$ cat src/rtl/sec_monitor_pkg.sv
// Shared types and helpers for the tainted-control-flow alert monitor.
// Provides mode encodings, the log entry layout and a saturating add.
package sec_monitor_pkg;

   typedef enum logic [1:0] {
      SEC_MODE_OFF     = 2'd0,
      SEC_MODE_LOG     = 2'd1,
      SEC_MODE_ENFORCE = 2'd2,
      SEC_MODE_ENF_ALT = 2'd3
   } sec_mode_e;

   // Entry fields are sized for the largest supported configuration;
   // the top zero-extends into them and slices back out on read.
   localparam int SEC_UNIT_W = 3;
   localparam int SEC_ROB_W  = 16;
   localparam int SEC_YROT_W = 16;

   typedef struct packed {
      logic [SEC_UNIT_W-1:0] unit;
      logic [SEC_ROB_W-1:0]  rob_idx;
      logic [SEC_YROT_W-1:0] yrot;
      logic                  multi;
   } sec_log_entry_t;

   function automatic logic [31:0] sec_sat_add(
      input logic [31:0] a,
      input logic [31:0] b,
      input logic [31:0] max
   );
      logic [32:0] s;
      s = {1'b0, a} + {1'b0, b};
      if (s > {1'b0, max}) return max;
      return s[31:0];
   endfunction

endpackage

$ cat src/rtl/sec_log_fifo.sv
// Synchronous FIFO for violation log entries with clear.
// Ports: clock, reset (sync, active-low), clear, push, pop, wr_data,
//        rd_data (zero when empty), full, empty.
module sec_log_fifo
   import sec_monitor_pkg::*;
#(
   parameter int DEPTH = 4,
   parameter int W     = 8
) (
   input  logic         clock,
   input  logic         reset,
   input  logic         clear,
   input  logic         push,
   input  logic         pop,
   input  logic [W-1:0] wr_data,
   output logic [W-1:0] rd_data,
   output logic         full,
   output logic         empty
);

   localparam int AW = $clog2(DEPTH);
   localparam logic [AW:0] ONE = {{AW{1'b0}}, 1'b1};

   logic [AW:0]  r_wr;
   logic [AW:0]  r_rd;
   logic [W-1:0] r_mem [DEPTH];
   logic         w_pop;
   logic         w_push;

   // Extra pointer MSB separates full from empty at equal addresses.
   assign empty = (r_wr == r_rd);
   assign full  = (r_wr[AW] != r_rd[AW]) &&
                  (r_wr[AW-1:0] == r_rd[AW-1:0]);

   // A pop frees the slot a same-cycle push needs when full.
   assign w_pop  = pop & ~empty;
   assign w_push = push & (~full | w_pop);

   assign rd_data = empty ? '0 : r_mem[r_rd[AW-1:0]];

   always_ff @(posedge clock) begin
      if (!reset) begin
         r_wr <= '0;
         r_rd <= '0;
      end else if (clear) begin
         r_wr <= '0;
         r_rd <= '0;
      end else begin
         if (w_push) r_wr <= r_wr + ONE;
         if (w_pop)  r_rd <= r_rd + ONE;
      end
   end

   always_ff @(posedge clock) begin
      if (w_push) r_mem[r_wr[AW-1:0]] <= wr_data;
   end

endmodule

$ cat src/rtl/sec_alert_monitor.sv
// Tainted branch/JAL/JALR monitor: per-unit abort alerts, violation log
// FIFO and saturating violation/drop counters.
// Ports: clock, reset, mode, kill, unit_* request buses (in);
//        alert_*/abort_* (out); log_* handshake + log_clear; viol/drop cnt.
module sec_alert_monitor
   import sec_monitor_pkg::*;
#(
   parameter int NUM_UNITS = 2,
   parameter int ROB_IDX_W = 6,
   parameter int YROT_W    = 6,
   parameter int LOG_DEPTH = 4,
   parameter int CNT_W     = 16,
   localparam int UW = (NUM_UNITS > 1) ? $clog2(NUM_UNITS) : 1
) (
   input  logic                          clock,
   input  logic                          reset,
   input  logic [1:0]                    mode,
   input  logic                          kill,
   input  logic [NUM_UNITS-1:0]          unit_valid,
   input  logic [NUM_UNITS-1:0]          unit_taint,
   input  logic [NUM_UNITS-1:0]          unit_is_br,
   input  logic [NUM_UNITS-1:0]          unit_is_jal,
   input  logic [NUM_UNITS-1:0]          unit_is_jalr,
   input  logic [NUM_UNITS*ROB_IDX_W-1:0] unit_rob_idx,
   input  logic [NUM_UNITS*YROT_W-1:0]   unit_yrot,
   output logic                          alert_valid,
   output logic [NUM_UNITS-1:0]          alert_mask,
   output logic [NUM_UNITS*ROB_IDX_W-1:0] abort_rob_idx,
   output logic [NUM_UNITS*YROT_W-1:0]   abort_yrot,
   output logic                          log_valid,
   input  logic                          log_ready,
   output logic [UW-1:0]                 log_unit,
   output logic [ROB_IDX_W-1:0]          log_rob_idx,
   output logic [YROT_W-1:0]             log_yrot,
   output logic                          log_multi,
   input  logic                          log_clear,
   output logic [CNT_W-1:0]              viol_cnt,
   output logic [CNT_W-1:0]              drop_cnt
);

   localparam logic [31:0] CNT_MAX = 32'((64'd1 << CNT_W) - 64'd1);

   logic [NUM_UNITS-1:0]           w_hit;
   logic                           w_any;
   logic                           w_enf;
   logic [3:0]                     w_cnt;
   logic [3:0]                     w_drop_inc;
   logic                           w_full;
   logic                           w_empty;
   logic                           w_push_ok;
   sec_log_entry_t                 w_entry;
   sec_log_entry_t                 w_head;

   logic                           r_alert;
   logic [NUM_UNITS-1:0]           r_mask;
   logic [NUM_UNITS*ROB_IDX_W-1:0] r_rob;
   logic [NUM_UNITS*YROT_W-1:0]    r_yrot;
   logic [CNT_W-1:0]               r_viol;
   logic [CNT_W-1:0]               r_drop;

   assign w_enf = mode[1];
   assign w_hit = unit_valid & unit_taint &
                  (unit_is_br | unit_is_jal | unit_is_jalr) &
                  {NUM_UNITS{~kill & (mode != SEC_MODE_OFF)}};
   assign w_any = |w_hit;

   // Descending scan leaves the lowest hitting unit in the entry.
   always_comb begin
      w_entry = '0;
      w_cnt   = '0;
      for (int i = NUM_UNITS - 1; i >= 0; i--) begin
         if (w_hit[i]) begin
            w_entry.unit = SEC_UNIT_W'(i);
            w_entry.rob_idx = '0;
            w_entry.rob_idx[ROB_IDX_W-1:0] =
               unit_rob_idx[i*ROB_IDX_W +: ROB_IDX_W];
            w_entry.yrot = '0;
            w_entry.yrot[YROT_W-1:0] = unit_yrot[i*YROT_W +: YROT_W];
         end
      end
      for (int i = 0; i < NUM_UNITS; i++)
         w_cnt = w_cnt + {3'b000, w_hit[i]};
      w_entry.multi = (w_cnt > 4'd1);
   end

   assign w_push_ok  = w_any & (~w_full | (log_ready & ~w_empty));
   assign w_drop_inc = !w_any   ? 4'd0 :
                       w_push_ok ? w_cnt - 4'd1 : w_cnt;

   sec_log_fifo #(
      .DEPTH (LOG_DEPTH),
      .W     ($bits(sec_log_entry_t))
   ) u_fifo (
      .clock   (clock),
      .reset   (reset),
      .clear   (log_clear),
      .push    (w_any),
      .pop     (log_ready),
      .wr_data (w_entry),
      .rd_data (w_head),
      .full    (w_full),
      .empty   (w_empty)
   );

   always_ff @(posedge clock) begin
      if (!reset) begin
         r_alert <= 1'b0;
         r_mask  <= '0;
         r_rob   <= '0;
         r_yrot  <= '0;
      end else begin
         r_alert <= w_any & w_enf;
         r_mask  <= w_hit & {NUM_UNITS{w_enf}};
         for (int i = 0; i < NUM_UNITS; i++) begin
            r_rob[i*ROB_IDX_W +: ROB_IDX_W] <= (w_hit[i] & w_enf) ?
               unit_rob_idx[i*ROB_IDX_W +: ROB_IDX_W] : '0;
            r_yrot[i*YROT_W +: YROT_W] <= (w_hit[i] & w_enf) ?
               unit_yrot[i*YROT_W +: YROT_W] : '0;
         end
      end
   end

   always_ff @(posedge clock) begin
      if (!reset || log_clear) begin
         r_viol <= '0;
         r_drop <= '0;
      end else begin
         r_viol <= CNT_W'(sec_sat_add(32'(r_viol), 32'(w_cnt), CNT_MAX));
         r_drop <= CNT_W'(sec_sat_add(32'(r_drop), 32'(w_drop_inc),
                                      CNT_MAX));
      end
   end

   assign alert_valid   = r_alert;
   assign alert_mask    = r_mask;
   assign abort_rob_idx = r_rob;
   assign abort_yrot    = r_yrot;
   assign log_valid     = ~w_empty;
   assign log_unit      = w_head.unit[UW-1:0];
   assign log_rob_idx   = w_head.rob_idx[ROB_IDX_W-1:0];
   assign log_yrot      = w_head.yrot[YROT_W-1:0];
   assign log_multi     = w_head.multi;
   assign viol_cnt      = r_viol;
   assign drop_cnt      = r_drop;

endmodule

$ cat config.mk
export PLATFORM = asap7
export DESIGN_NAME = sec_alert_monitor
export DESIGN_NICKNAME = d
export VERILOG_FILES = /design/src/rtl/sec_monitor_pkg.sv /design/src/rtl/sec_log_fifo.sv /design/src/rtl/sec_alert_monitor.sv
export SDC_FILE = /design/constraint.sdc
export NUM_CORES = 1
export LEC_CHECK = 0
export BUFFER_PORTS_ARGS = -buffer_cell BUFx2_ASAP7_75t_R
export CAP_MARGIN = 15
export CORE_UTILIZATION = 53
export CORNER = TC
export DETAILED_ROUTE_END_ITERATION = 16
export GPL_TIMING_DRIVEN = 0
export MAX_ROUTING_LAYER = M5
export PLACE_DENSITY_LB_ADDON = 0.25
export SLEW_MARGIN = 10
export SYNTH_ARGS = -nofsm -noshare
export SYNTH_HDL_FRONTEND = slang
export SYNTH_SLANG_ARGS = --single-unit
$ cat constraint.sdc
# times in ps, capacitances in fF
create_clock -name clock -period 560 [get_ports clock]
set_input_delay 112 -clock clock [delete_from_list [all_inputs] [get_ports clock]]
set_output_delay 112 -clock clock [all_outputs]
set_load 1 [all_outputs]
# Yosys cells after proc, flatten, opt, wreduce, memory -nomap -nowiden
# Memory sizes are Yosys's and may differ from the RTL's. A register that Yosys moved wholly into a read port is not among the register bits.
# Index checks and enable logic that the tools add are counted.
[word_totals] out_inout_bits=74 ramBits=144 elab_cells=65 in_bits=41 ff_bits=65 mem_count=1
[memory_table] name="u_fifo.r_mem" words=4 word_bits=36 rd=1 rd_ports_with_merged_regs=1 write_ports=1 line_no="sec_log_fifo.sv:26" rtl="logic [W-1:0] r_mem [DEPTH];"
[op_classes] magnitude_cmp=3 n_eq_ne=3 reduce_logical=8 muxes=17 bitwise_logic=17 add_sub_neg=6
[ops] op="2-to-1 mux 16 bit" n=4
[ops] op="2-to-1 mux 35 bit" n=1
[ops] op="greater-than comparator 17 x 16 -> 1 bit (second input constant)" n=2
[ops] op="2-to-1 mux 34 bit" n=1
[ops] op="2-to-1 mux 33 bit" n=1
[ops] op="adder 16 x 2 -> 17 bit" n=1
[ops] op="adder 16 x 4 -> 17 bit" n=1
[ops] op="AND 2 bit" n=4
[ops] op="2-to-1 mux 4 bit" n=2
[ops] op="adder 3 x 1 -> 3 bit (second input constant)" n=2
[ops] op="AND 1 bit" n=6
[ops] op="2-to-1 mux 1 bit" n=6
[ops] op="2-to-1 mux 2 bit" n=2
[ops] op="inverter 1 bit" n=4
[ops] op="OR 2 bit" n=2
[ops] op="AND reduction 2 bit" n=2
[ops] op="OR reduction 2 bit" n=2
[ops] op="== test 3 bit" n=1
[ops] op="subtractor 2 x 1 -> 3 bit (second input constant)" n=1
[ops] op="adder 1 x 1 -> 2 bit" n=1
[ops] op="== test 2 bit" n=1
[ops] op="greater-than comparator 2 x 1 -> 1 bit (second input constant)" n=1
[ops] op="nonzero test 2 bit" n=1
[ops] op="logical AND 1 bit" n=1
[ops] op="other kinds (4)" n=4

# Longest topological paths before layout
# Gate-level depths: netlist (run 1).
[logic_depth] depth_word=13 ltp_mapped=9 mapped_depth_nobuf=7

# Modules after synthesis
# A second synthesis (run 1) with hierarchy kept.
[unflattened] hier_cells=1196 area_unflattened_um2=146.894
[modules_own_cells] mod="sec_log_fifo" cells_per_inst=881 seq_area_each_um2=44.323 n_inst=1 area_each_um2=106.886
[modules_own_cells] mod="sec_alert_monitor" cells_per_inst=315 seq_area_each_um2=17.204 n_inst=1 area_each_um2=40.008

# Worst setup path before layout (run 1)
# No wires, ideal clock.
[synth_path] path_kind="input-to-reg" from="input mode[0]" to="register r_drop[15] (netlist: drop_cnt[15])" setup_time_ps=21.5 slack_ps=152.5 arrival_ps=386.0 required_ps=538.5 path_stages=7 path_buffers=0 cell_sequence="OR2x6 -> AND5x2 -> XOR2x1 -> AOI22x1 -> OR5x1 -> OR5x1 -> AOI21x1"
[synth_between] elab_chain_len=12 word_cells_on_any_way=14 cone_classes="add/sub (3); order compare (1); mux (5); bitwise (3); reduce/logical (2)"
[synth_lines] item="start, declared" line_no="sec_alert_monitor.sv:17" rtl="input logic [1:0] mode,"
[synth_lines] item="nonzero test 2 bit (*)" line_no="sec_alert_monitor.sv:64" rtl="{NUM_UNITS{~kill & (mode != SEC_MODE_OFF)}};"
[synth_lines] item="AND 1 bit (*)" line_no="sec_alert_monitor.sv:64"
[synth_lines] item="AND 2 bit (*)" line_no="sec_alert_monitor.sv:63" rtl="(unit_is_br | unit_is_jal | unit_is_jalr) &"
[synth_lines] item="adder 1 x 1 -> 2 bit / OR reduction 2 bit (equally long branches)" line_no="sec_alert_monitor.sv:82, sec_alert_monitor.sv:65"
[synth_lines] item="subtractor 2 x 1 -> 3 bit / AND 1 bit (equally long branches)" line_no="sec_alert_monitor.sv:88, sec_alert_monitor.sv:86"
[synth_lines] item="2-to-1 mux 4 bit" line_no="sec_alert_monitor.sv:88" rtl="w_push_ok ? w_cnt - 4'd1 : w_cnt;"
[synth_lines] item="2-to-1 mux 4 bit (*)" line_no="sec_alert_monitor.sv:87" rtl="assign w_drop_inc = !w_any ? 4'd0 :"
[synth_lines] item="adder 16 x 4 -> 17 bit (*)" line_no="sec_monitor_pkg.sv:31" rtl="s = {1'b0, a} + {1'b0, b};"
[synth_lines] item="greater-than comparator 17 x 16 -> 1 bit" line_no="sec_monitor_pkg.sv:32" rtl="if (s > {1'b0, max}) return max;"
[synth_lines] item="2-to-1 mux 1 bit" line_no="sec_monitor_pkg.sv:32"
[synth_lines] item="2-to-1 mux 1 bit" line_no="sec_alert_monitor.sv:124" rtl="if (!reset || log_clear) begin"
[synth_lines] item="2-to-1 mux 16 bit (*)" line_no="sec_monitor_pkg.sv:33" rtl="return s[31:0];"
[synth_lines] item="end signal, assigned" line_no="sec_alert_monitor.sv:129" rtl="r_drop <= CNT_W'(sec_sat_add(32'(r_drop), 32'(w_drop_inc),"
[synth_lines] item="end, declared" line_no="sec_alert_monitor.sv:59" rtl="logic [CNT_W-1:0] r_drop;"
# Every way passes the cells marked *; elsewhere a longest branch is shown, timed or not. The select of a mux whose other input is x is not followed.
# A chain may end at the register's enable or synchronous reset.

# Worst setup path after layout (run 1)
[layout_path] from="register u_fifo.r_wr[0]" to="output log_rob_idx[5]"
[layout_between] elab_chain_len=2
[layout_lines] item="start, declared" line_no="sec_log_fifo.sv:24" rtl="logic [AW:0] r_wr;"
[layout_lines] item="start signal, assigned" line_no="sec_log_fifo.sv:49" rtl="if (w_push) r_wr <= r_wr + ONE;"
[layout_lines] item="== test 3 bit" line_no="sec_log_fifo.sv:31" rtl="assign empty = (r_wr == r_rd);"
[layout_lines] item="2-to-1 mux 34 bit" line_no="sec_log_fifo.sv:39" rtl="assign rd_data = empty ? '0 : r_mem[r_rd[AW-1:0]];"
[layout_lines] item="end, declared" line_no="sec_alert_monitor.sv:33" rtl="output logic [ROB_IDX_W-1:0] log_rob_idx,"
# Every way passes these cells.

==> results of run 1 <==
## cell usage after synthesis (3+ instances only)
master,count,share of area [%]
DFFHQNx1,123,44
INVx1,99,5.3
NAND2x1,90,9.6
OA21x2,90,11
AND2x2,37,4.0
BUFx2,32,2.8
OA211x2,31,4.4
XNOR2x2,26,5.1
OR3x1,22,2.4
AND3x1,13,1.4
AO22x1,13,2.1
NOR2x1,10,1.1
OR4x1,9,1.1
AO21x1,7,0.75
OR2x2,6,0.64
OAI21x1,5,0.71
AOI21x1,3,0.43
OR5x1,3,0.43
## cell usage in the layout (no fill, tap or decap)
cell type / instances
AO211x2: 1
AOI21x1: 3
OR5x2: 1
INVx1: 99
OR2x2: 6
OR5x1: 3
NOR2x1: 10
INVx5: 2
BUFx2: 148
OAI21x1: 5
XNOR2x2: 26
AND5x2: 2
AND5x1: 1
OR2x6: 1
OR3x1: 22
NAND2x1: 90
AO21x1: 7
AND3x1: 13
OA211x2: 31
AO22x1: 13
OR4x1: 9
OA21x2: 90
XOR2x2: 2
AOI22x1: 1
XOR2x1: 1
AND4x1: 1
BUFx4: 1
BUFx10: 18
NOR3x1: 2
AND2x2: 37
BUFx4f: 3
INVx3: 3
DFFHQNx1: 123
BUFx24: 3
## per-layer routing
layer,share of wire [%],up-vias,wire length (um),global-route usage [%]
M1,-,2315,-,-
M2,40,3036,664,22.1
M3,45,297,740,18.0
M4,11,83,182,4.64
M5,3.7,0,61,3.38
M6,0,0,0,-
M7,0,-,0,-
## logic make-up after synthesis
| logic type | after synthesis | share of synthesized area [%] |
|---|---|---|
| AND/OR/NAND/NOR | 198 | 22.3 |
| AO/OA/AOI/OAI | 151 | 20.1 |
| XOR/XNOR | 29 | 5.70 |
| buffers and inverters | 131 | 8.14 |
| flip-flops | 123 | 43.8 |
## power by group through the flow
stage	clock network [mW]	logic (mW)	registers, mW
after floorplan	0	0.0694	0.321
after global placement	0	0.0813	0.322
after detailed placement	0	0.0824	0.322
after CTS	0.322	0.0829	0.315
after global routing	0.332	0.0873	0.315
final	0.321	0.0829	0.315
## worst max-delay path, cell delays in order (launching register included)
cell,delay (ps)
DFFHQNx1,72
XNOR2x2,47
NAND2x1,13
OR2x2,21
BUFx2,29
BUFx2,40
OA21x2,28
BUFx2,19
## per-stage QoR
step / setup WS (ps) / hold WS [ps] / total power, mW / area (um^2)
2_1_floorplan: 152 / 57.1 / 0.390 / 81.9
3_5_place_dp: 111 / 59.8 / 0.405 / 92.8
5_1_grt: 80.9 / 42.8 / 0.735 / 98.8
4_1_cts: 93.1 / 46.8 / 0.720 / 98.8
3_3_place_gp: 112 / 59.0 / 0.403 / 92.8
6_report: 94.1 / 47.8 / 0.718 / 98.8
## final timing paths
path / startpoint / endpoint / slack (ps)
max: u_fifo.r_wr[0] / log_rob_idx[5] / 94
min: unit_yrot[7] / abort_yrot[7] / 48
max reg2reg: u_fifo.r_wr[0] / u_fifo.r_mem[0][1] / 189
min reg2reg: drop_cnt[15] / drop_cnt[15] / 59
## flip-flops by register name (all words and copies together) (netlist names), named ones only
register and count:
u_fifo.r_mem 56, drop_cnt 16, u_fifo.r_rd 3, abort_yrot 12
viol_cnt 16, alert_mask 2, u_fifo.r_wr 3, abort_rob_idx 12
alert_valid 1
## area by class of cell
type	instances	area (um^2)
inverters	99	4.33
plain buffers	32	2.33
flip-flops and latches	123	35.9
repair buffers	114	8.31
fillers	743	51.4
well taps	90	2.62
clock buffers	27	5.58
multi-input cells	378	39.4
clock inverters	5	0.423
==> flow_summary.ini, run 1 <==
[timing]
slew-limit-headroom_pct = 76.6
finalCritPeriodShare_pct = 83.2
finalHoldViolations = 0
period_minus_slack_ps = 466
worst_clock_skew_ps = 7.95
tns_ps = 0
tightestPinTransition_ps = 74.9
rsz0062_at_grt = no
max_freq_mhz = 2150
finalSetupViolCount = 0
maxSlewViolCount = 0

[worst_setup_path]
critPathLaunchType = flip-flop
path_class = reg2out
end_kind = output pin
worstPathMaxFanout = 10
ff2ff_path_depth = 9
cp.required_ps = 448
cp.arrival_ps = 354

[layout]
layout-drive-gt1-share_pct = 48.2
fin_cells = 868
syn2layout_area_growth_pct = 20.7
nNetsFinal = 806
final_util_pct = 65.8
num_antenna_cells = 0

[detailed_routing]
post-route-drc-count = 0
drt-pass1-iter-count = 3
routed_wl_mm = 1.65
ant_nets = 0
num_vias = 5731
drt-initial-drc-count = 122
wl_per_cell_um = 1.90
via_per_inst = 6.60

[floorplan]
row_count = 45
start_util_pct = 54.5
die_h_um = 14.4
die_w_um = 14.4
ios = 115
core_um2 = 150
die_area_um2 = 208

[logic_synthesis]
yosysWarningCount = 1
ys_seq_area_share_pct = 43.8
ys.flop_type = DFFHQNx1
synth_cells = 632
synth.net_count = 673
synthDistinctLibCells = 28
syn-cell-area_um2 = 81.9
async_reset_ff_share_pct = 0
syn_avg_cell_area_um2 = 0.130
synth_seq_cells = 123

[power_and_ir_drop]
p_int_mw = 0.560
switching_share_pct = 22.0
p_seq_share_pct = 43.8
p_leak_nw = 99.9
power_switching_mw = 0.158
combPwrFrac_pct = 11.5
powerDensity_mw_per_mm2 = 7270
ir_drop_v = 0.00232
clockPowerShare_pct = 44.7

[status]
status = completed

[grt]
grt_pass1_wl_mm = 2.60
grt.total_usage_pct = 12.7
overflow = 0
grt_pass1_vias = 5601
grt_max_degree = 17

[place]
io_buffers = 114
place_congestion = 0.597
place_hpwl_mm = 1.26
place_inst = 836

[hold_path]
hold_path_class = in2reg
worstHoldPathCells = 2

[flow_run]
max_cap_viol_count = 0

[clock_tree]
cts_sinks = 123
htree_levels = 4
cts_tree = done
cts_buffers = 17
cts_resized = 0
postCtsSetupRepairBufs = 0
holdBufCountCts = 0
cts_root_buffer = BUFx4
clk_latency_ps = 86
cts_buffer_depth = 2
path_clk_slew_ps = 14
Power figures use the tool's default switching activity.
==> inputs of run 2 (changes only) <==
ABC_AREA = 1   (was default)
CORE_UTILIZATION = 51   (was 53)
clock period = 400 ps   (was 560 ps; I/O delays follow)
==> run 2 against run 1 <==
Die area increased by 5.4%. Critical path type unchanged. Hold slack got worse by 30 ps. Largest cell class unchanged. Non-clock buffer count increased by 2.
==> flow_summary.ini, run 2 <==
[status]
status = completed

[logic_synthesis]
yosys-top-cells-area = DFFHQNx1, AO21x1, AOI21x1
synth_comb_area_leader = simple AND/OR/NAND/NOR gates
synthDistinctLibCells = 31
synth_cells = 641
synth_adder_area_share_pct = 0
ys_seq_area_share_pct = 42.8
synth_top_area_cell = DFFHQNx1
synthXorXnorAreaFrac_pct = 5.36
synth_seq_cells = 123
yosysMostFrequentCell = DFFHQNx1
async_reset_ff_share_pct = 0
synth_top_area_share_pct = 42.8
synthTopCellsByCount = DFFHQNx1, AO21x1, INVx1
syn_avg_cell_area_um2 = 0.131
synth_compound_area_share_pct = 22.1
syn-cell-area_um2 = 83.7
ys.flop_type = DFFHQNx1
synthSimpleGateAreaFrac_pct = 22.2
synth.net_count = 682
yosysWarningCount = 1

[worst_setup_path]
path_common_cell = BUFx2
path_cells = BUFx2 -> BUFx2 -> AO21x1 -> AOI21x1 -> OA21x2 -> BUFx2
end_kind = output pin
r2r_start = u_fifo.r_rd[1]
ff2ff_path_depth = 12
path_class = reg2out
critPathLaunchType = flip-flop
slowest_delay_ps = 57
critPathSlowestCell = DFFHQNx1
worstPathMaxFanout = 10
reg2reg_to = drop_cnt[10]
cp.required_ps = 320
r2r_slack_ps = 42
cp.arrival_ps = 306

[layout]
num_antenna_cells = 0
multiInputGateArea_um2 = 41.6
fill_cells = 787
syn2layout_area_growth_pct = 21.5
layout_common_cells = BUFx2, DFFHQNx1, AO21x1
register_area_um2 = 35.9
fin_cells = 885
largest_reg_flops = 56
nNetsFinal = 819
layout-drive-gt1-share_pct = 37.3
final_common_cell = BUFx2

[floorplan]
die_h_um = 14.8
core_um2 = 162
start_util_pct = 51.8
die_w_um = 14.8
ios = 115
row_count = 47
die_area_um2 = 219

[flow_run]
max_cap_viol_count = 0

[power_and_ir_drop]
powerDensity_mw_per_mm2 = 9590
ir_drop_v = 0.00326
p_leak_nw = 102
p_total_mw = 0.976

[timing]
slew-limit-headroom_pct = 76.9
max_freq_mhz = 2590
worst_clock_skew_ps = 5.53
finalHoldViolations = 0
tightestPinTransition_ps = 73.9
finalSetupViolCount = 0
maxSlewViolCount = 0
period_minus_slack_ps = 386
finalCritPeriodShare_pct = 96.5
rsz0062_at_grt = no

[hold_path]
worstHoldPathCells = 2
hold_path_class = in2reg
worstHoldEndpoint = abort_yrot[10]
min_from = unit_yrot[10]

[grt]
overflow = 0
grt.total_usage_pct = 12.8
grt_pass1_vias = 5821
grt_pass1_wl_mm = 2.70
grt_max_degree = 17

[place]
place_congestion = 0.617
place_inst = 849
io_buffers = 114
place_hpwl_mm = 1.28

[detailed_routing]
drt-pass1-iter-count = 3
drt-initial-drc-count = 116
wl_per_cell_um = 1.88
num_vias = 5732
ant_nets = 0
routed_wl_mm = 1.66
post-route-drc-count = 0
via_per_inst = 6.48

[clock_tree]
cts_tree = done
cts_root_buffer = BUFx4
path_clk_slew_ps = 15
cts_sinks = 123
clk_latency_ps = 82
htree_levels = 4
cts_buffers = 17
cts_buffer_depth = 2
## run 2: cell count changes after synthesis, moves of 25 or more
cell     delta
OA211x2    -31
NOR2x1     +58
AOI21x1    +50
OA21x2     -57
NAND2x1    -52
XOR2x2     +25
AO21x1     +74
XNOR2x2    -25
## run 2: worst max-delay path: cells and delay by family (launching register included)
kind	cells	cell delay [ps]
buf+inv	3	101
compound gates	3	65
flops	1	57
## run 2: logic make-up after synthesis
group	Yosys count
XOR/XNOR	28
AND/OR/NAND/NOR	191
AO/OA/AOI/OAI	183
flip-flops	123
buffers and inverters	116
## run 2: worst max-delay path by stage
stage	start	to	slack, ps	cells after the start
floorplan	mode[0]	drop_cnt[10]	40	11
CTS	u_fifo.r_rd[1]	log_yrot[3]	0.8	7
detailed placement	mode[1]	drop_cnt[10]	-6	12
global route	flip-flop	log_rob_idx[1]	1	6
finish	flip-flop	log_rob_idx[2]	14	6
global placement	mode[1]	drop_cnt[10]	-3	12
## run 2: layer usage
metal	GRT usage, %	wire length (um)	up-vias
M1	-	-	2354
M3	20.8	845	294
M5	4.00	83	0
M4	2.63	118	85
M2	20.2	614	2999
M6	-	0	0
M7	-	0	-
## run 2: area by class of cell
type | instances | area share [%]
Inverter | 86 | 3.87
Multi-Input combinational cell | 402 | 40.9
Clock inverter | 3 | 0.287
Sequential cell | 123 | 35.2
Clock buffer | 29 | 6.07
Timing Repair Buffer | 118 | 8.51
Tap cell | 94 | 2.69
Buffer | 30 | 2.45
## run 2: per-stage QoR
stage	instance area, um^2	setup TNS (ps)	hold WS [ps]	setup slack [ps]	utilization, %
2_1_floorplan	83.7	0	55.4	40.5	-
4_1_cts	102	0	16.9	0.835	62.8
3_3_place_gp	94.8	-4.70	57.4	-2.61	58.6
6_report	102	0	17.4	14.2	62.9
5_1_grt	102	0	12.0	1.47	62.9
3_5_place_dp	94.8	-25.9	59.9	-6.20	58.6
## run 2: timing repair
action | 4_1_cts | 5_1_grt
pin swaps | 0 | 1
setup buffers | 2 | 2
hold buffers | 0 | 0
setup endpoints to repair | 12 | 11
cloned | 0 | 0
gates resized for setup | 4 | 2
## run 2: where the power goes
group / switching [mW] / total [mW] / internal, mW / leakage [nW]
combinational: 0.0346 / 0.0772 / 0.0425 / 65.4
clock: 0.153 / 0.479 / 0.326 / 9.65
sequential: 0.0173 / 0.420 / 0.403 / 26.9
total: 0.205 / 0.976 / 0.771 / 102
==> inputs of run 3 (changes only) <==
CORE_UTILIZATION = 35   (was 51)
==> run 3 against run 2 <==
First-iteration DRC count fell by 47%. Routed wire length rose by 5.5%. Global-route usage fell by 3.5 points. Sequential cell count did not move. Die area rose by 39%. Worst setup slack improved by 2.6 ps. Hold slack got worse by 0.64 ps. Final cell count rose by 2.3%. Critical path type unchanged.
==> flow_summary.ini, run 3 (same netlist as run 2, synthesis figures left out) <==
[floorplan]
die_h_um = 17.5
row_count = 56
die_w_um = 17.5
core_um2 = 233
ios = 115
die_area_um2 = 305
start_util_pct = 36.0

[timing]
finalSetupViolCount = 0
slew-limit-headroom_pct = 76.8
finalHoldViolations = 0
worst_clock_skew_ps = 5.62
maxSlewViolCount = 0
finalCritPeriodShare_pct = 95.8
max_freq_mhz = 2610
rsz0062_at_grt = no
fin_ws_ps = 16.7
tightestPinTransition_ps = 74.3
period_minus_slack_ps = 383

[power_and_ir_drop]
powerDensity_mw_per_mm2 = 9570
combPwrFrac_pct = 7.8
p_leak_nw = 103
p_seq_share_pct = 42.4
power_switching_mw = 0.227
p_total_mw = 0.987
p_int_mw = 0.760
ir_drop_v = 0.00417
clockPowerShare_pct = 49.7
switching_share_pct = 23.0

[grt]
grt_pass1_wl_mm = 2.75
grt_pass1_vias = 5501
grt_max_degree = 17
overflow = 0
grt.total_usage_pct = 9.28

[hold_path]
worstHoldEndpoint = alert_valid
min_from = reset
hold_path_class = in2reg
worstHoldPathCells = 2

[clock_tree]
cts_buffer_depth = 2
clk_latency_ps = 85
htree_levels = 4
cts_root_buffer = BUFx4
path_clk_slew_ps = 15
cts_tree = done
cts_sinks = 123
cts_buffers = 17

[layout]
syn2layout_area_growth_pct = 23.2
nNetsFinal = 821
multiInputGateArea_um2 = 41.5
fill_cells = 1186
register_area_um2 = 35.9
largest_reg_flops = 56
layout_common_cells = BUFx2, DFFHQNx1, AO21x1
num_antenna_cells = 0
layout-drive-gt1-share_pct = 37.5
final_common_cell = BUFx2

[detailed_routing]
route.m3.wl_um = 833
wl_m2_um = 735
ant_nets = 0
routed_wl_mm = 1.75
via_per_inst = 6.28
post-route-drc-count = 0
drt-initial-drc-count = 62
dr_wl_m4_um = 127
drt-pass1-iter-count = 3
num_vias = 5683
wl_per_cell_um = 1.94

[worst_setup_path]
ff2ff_path_depth = 12
r2r_slack_ps = 56
worstPathMaxFanout = 10
end_kind = output pin
cp.required_ps = 320
r2r_start = u_fifo.r_wr[2]
path_class = reg2out
cp.arrival_ps = 303
reg2reg_to = drop_cnt[10]
critPathLaunchType = flip-flop

[place]
place_congestion = 0.593
place_hpwl_mm = 1.31
pre_cts_ws_ps = -5.99
io_buffers = 114

[status]
status = completed

[flow_run]
max_cap_viol_count = 0
-- run 3: cell types whose count changed in the layout (fill, tap and decap cells not counted) --
cell / before / now
BUFx2: 144 / 140
BUFx3: 4 / 8
AND2x2: 31 / 32
BUFx6f: 1 / 2
AND2x4: 1 / 0
BUFx24: 4 / 5
BUFx4f: 3 / 0
CKINVDCx5p33: 0 / 3
BUFx10: 19 / 16
INVx6: 1 / 3
INVx3: 3 / 4
-- run 3: worst max-delay path by stage --
stage	depth (start not counted)	endpoint	slack, ps	startpoint
after floorplan	11	drop_cnt[10]	40	mode[0]
after global placement	12	drop_cnt[10]	-6	mode[1]
after detailed placement	13	viol_cnt[9]	-6	mode[1]
after CTS	7	log_yrot[3]	0.2	u_fifo.r_wr[1]
after global routing	6	log_yrot[0]	1	flip-flop
final	7	log_yrot[3]	17	u_fifo.r_rd[1]
-- run 3: layout make-up --
type | instances | share of cell area, %
multi-input cells | 402 | 40.3
flip-flops and latches | 123 | 34.8
repair buffers | 120 | 8.56
clock buffers | 23 | 5.45
inverters | 86 | 3.82
well taps | 112 | 3.17
plain buffers | 30 | 2.47
clock inverters | 9 | 1.51
-- run 3: metrics by stage --
step / std cells / setup TNS, ps / hold slack (ps) / util [%] / area (um^2)
5_1_grt: 905 / 0 / 10.7 / 44.3 / 103
3_5_place_dp: 867 / -50.9 / 60.1 / 41.0 / 95.3
4_1_cts: 902 / 0 / 14.8 / 44.2 / 103
2_1_floorplan: 641 / 0 / 55.4 / - / 83.7
6_report: 905 / 0 / 16.7 / 44.3 / 103
3_3_place_gp: 867 / -38.1 / 58.2 / 41.0 / 95.3
-- run 3: power by group through the flow --
| stage | clock [mW] | combinational [mW] | sequential [mW] |
|---|---|---|---|
| after floorplan | 0 | 0.0605 | 0.429 |
| after global placement | 0 | 0.0761 | 0.431 |
| after detailed placement | 0 | 0.0764 | 0.431 |
| after CTS | 0.494 | 0.0771 | 0.419 |
| after global routing | 0.507 | 0.0812 | 0.420 |
| final | 0.491 | 0.0772 | 0.419 |
-- run 3: worst max-delay path, stage by stage, from the launching register on --
cell	delay, ps
DFFHQNx1	56
XOR2x2	39
NOR2x1	12
AND2x2	29
INVx3	16
BUFx6f	23
OA21x2	24
BUFx2	19
-- run 3: per-layer routing --
metal / GRT usage [%] / part of all wire (%) / vias up
M1: - / - / 2358
M2: 16.3 / 42 / 2994
M3: 14.0 / 48 / 262
M4: 2.59 / 7.2 / 69
M5: 1.98 / 3.1 / 0
M6: - / 0 / 0
M7: - / 0 / -
-- run 3: timing repair --
action	in CTS	in global routing
endpoints found under the setup margin	13	13
gates resized for setup	2	6
hold buffers	0	0
setup buffers	3	3
hold endpoints to repair	0	0
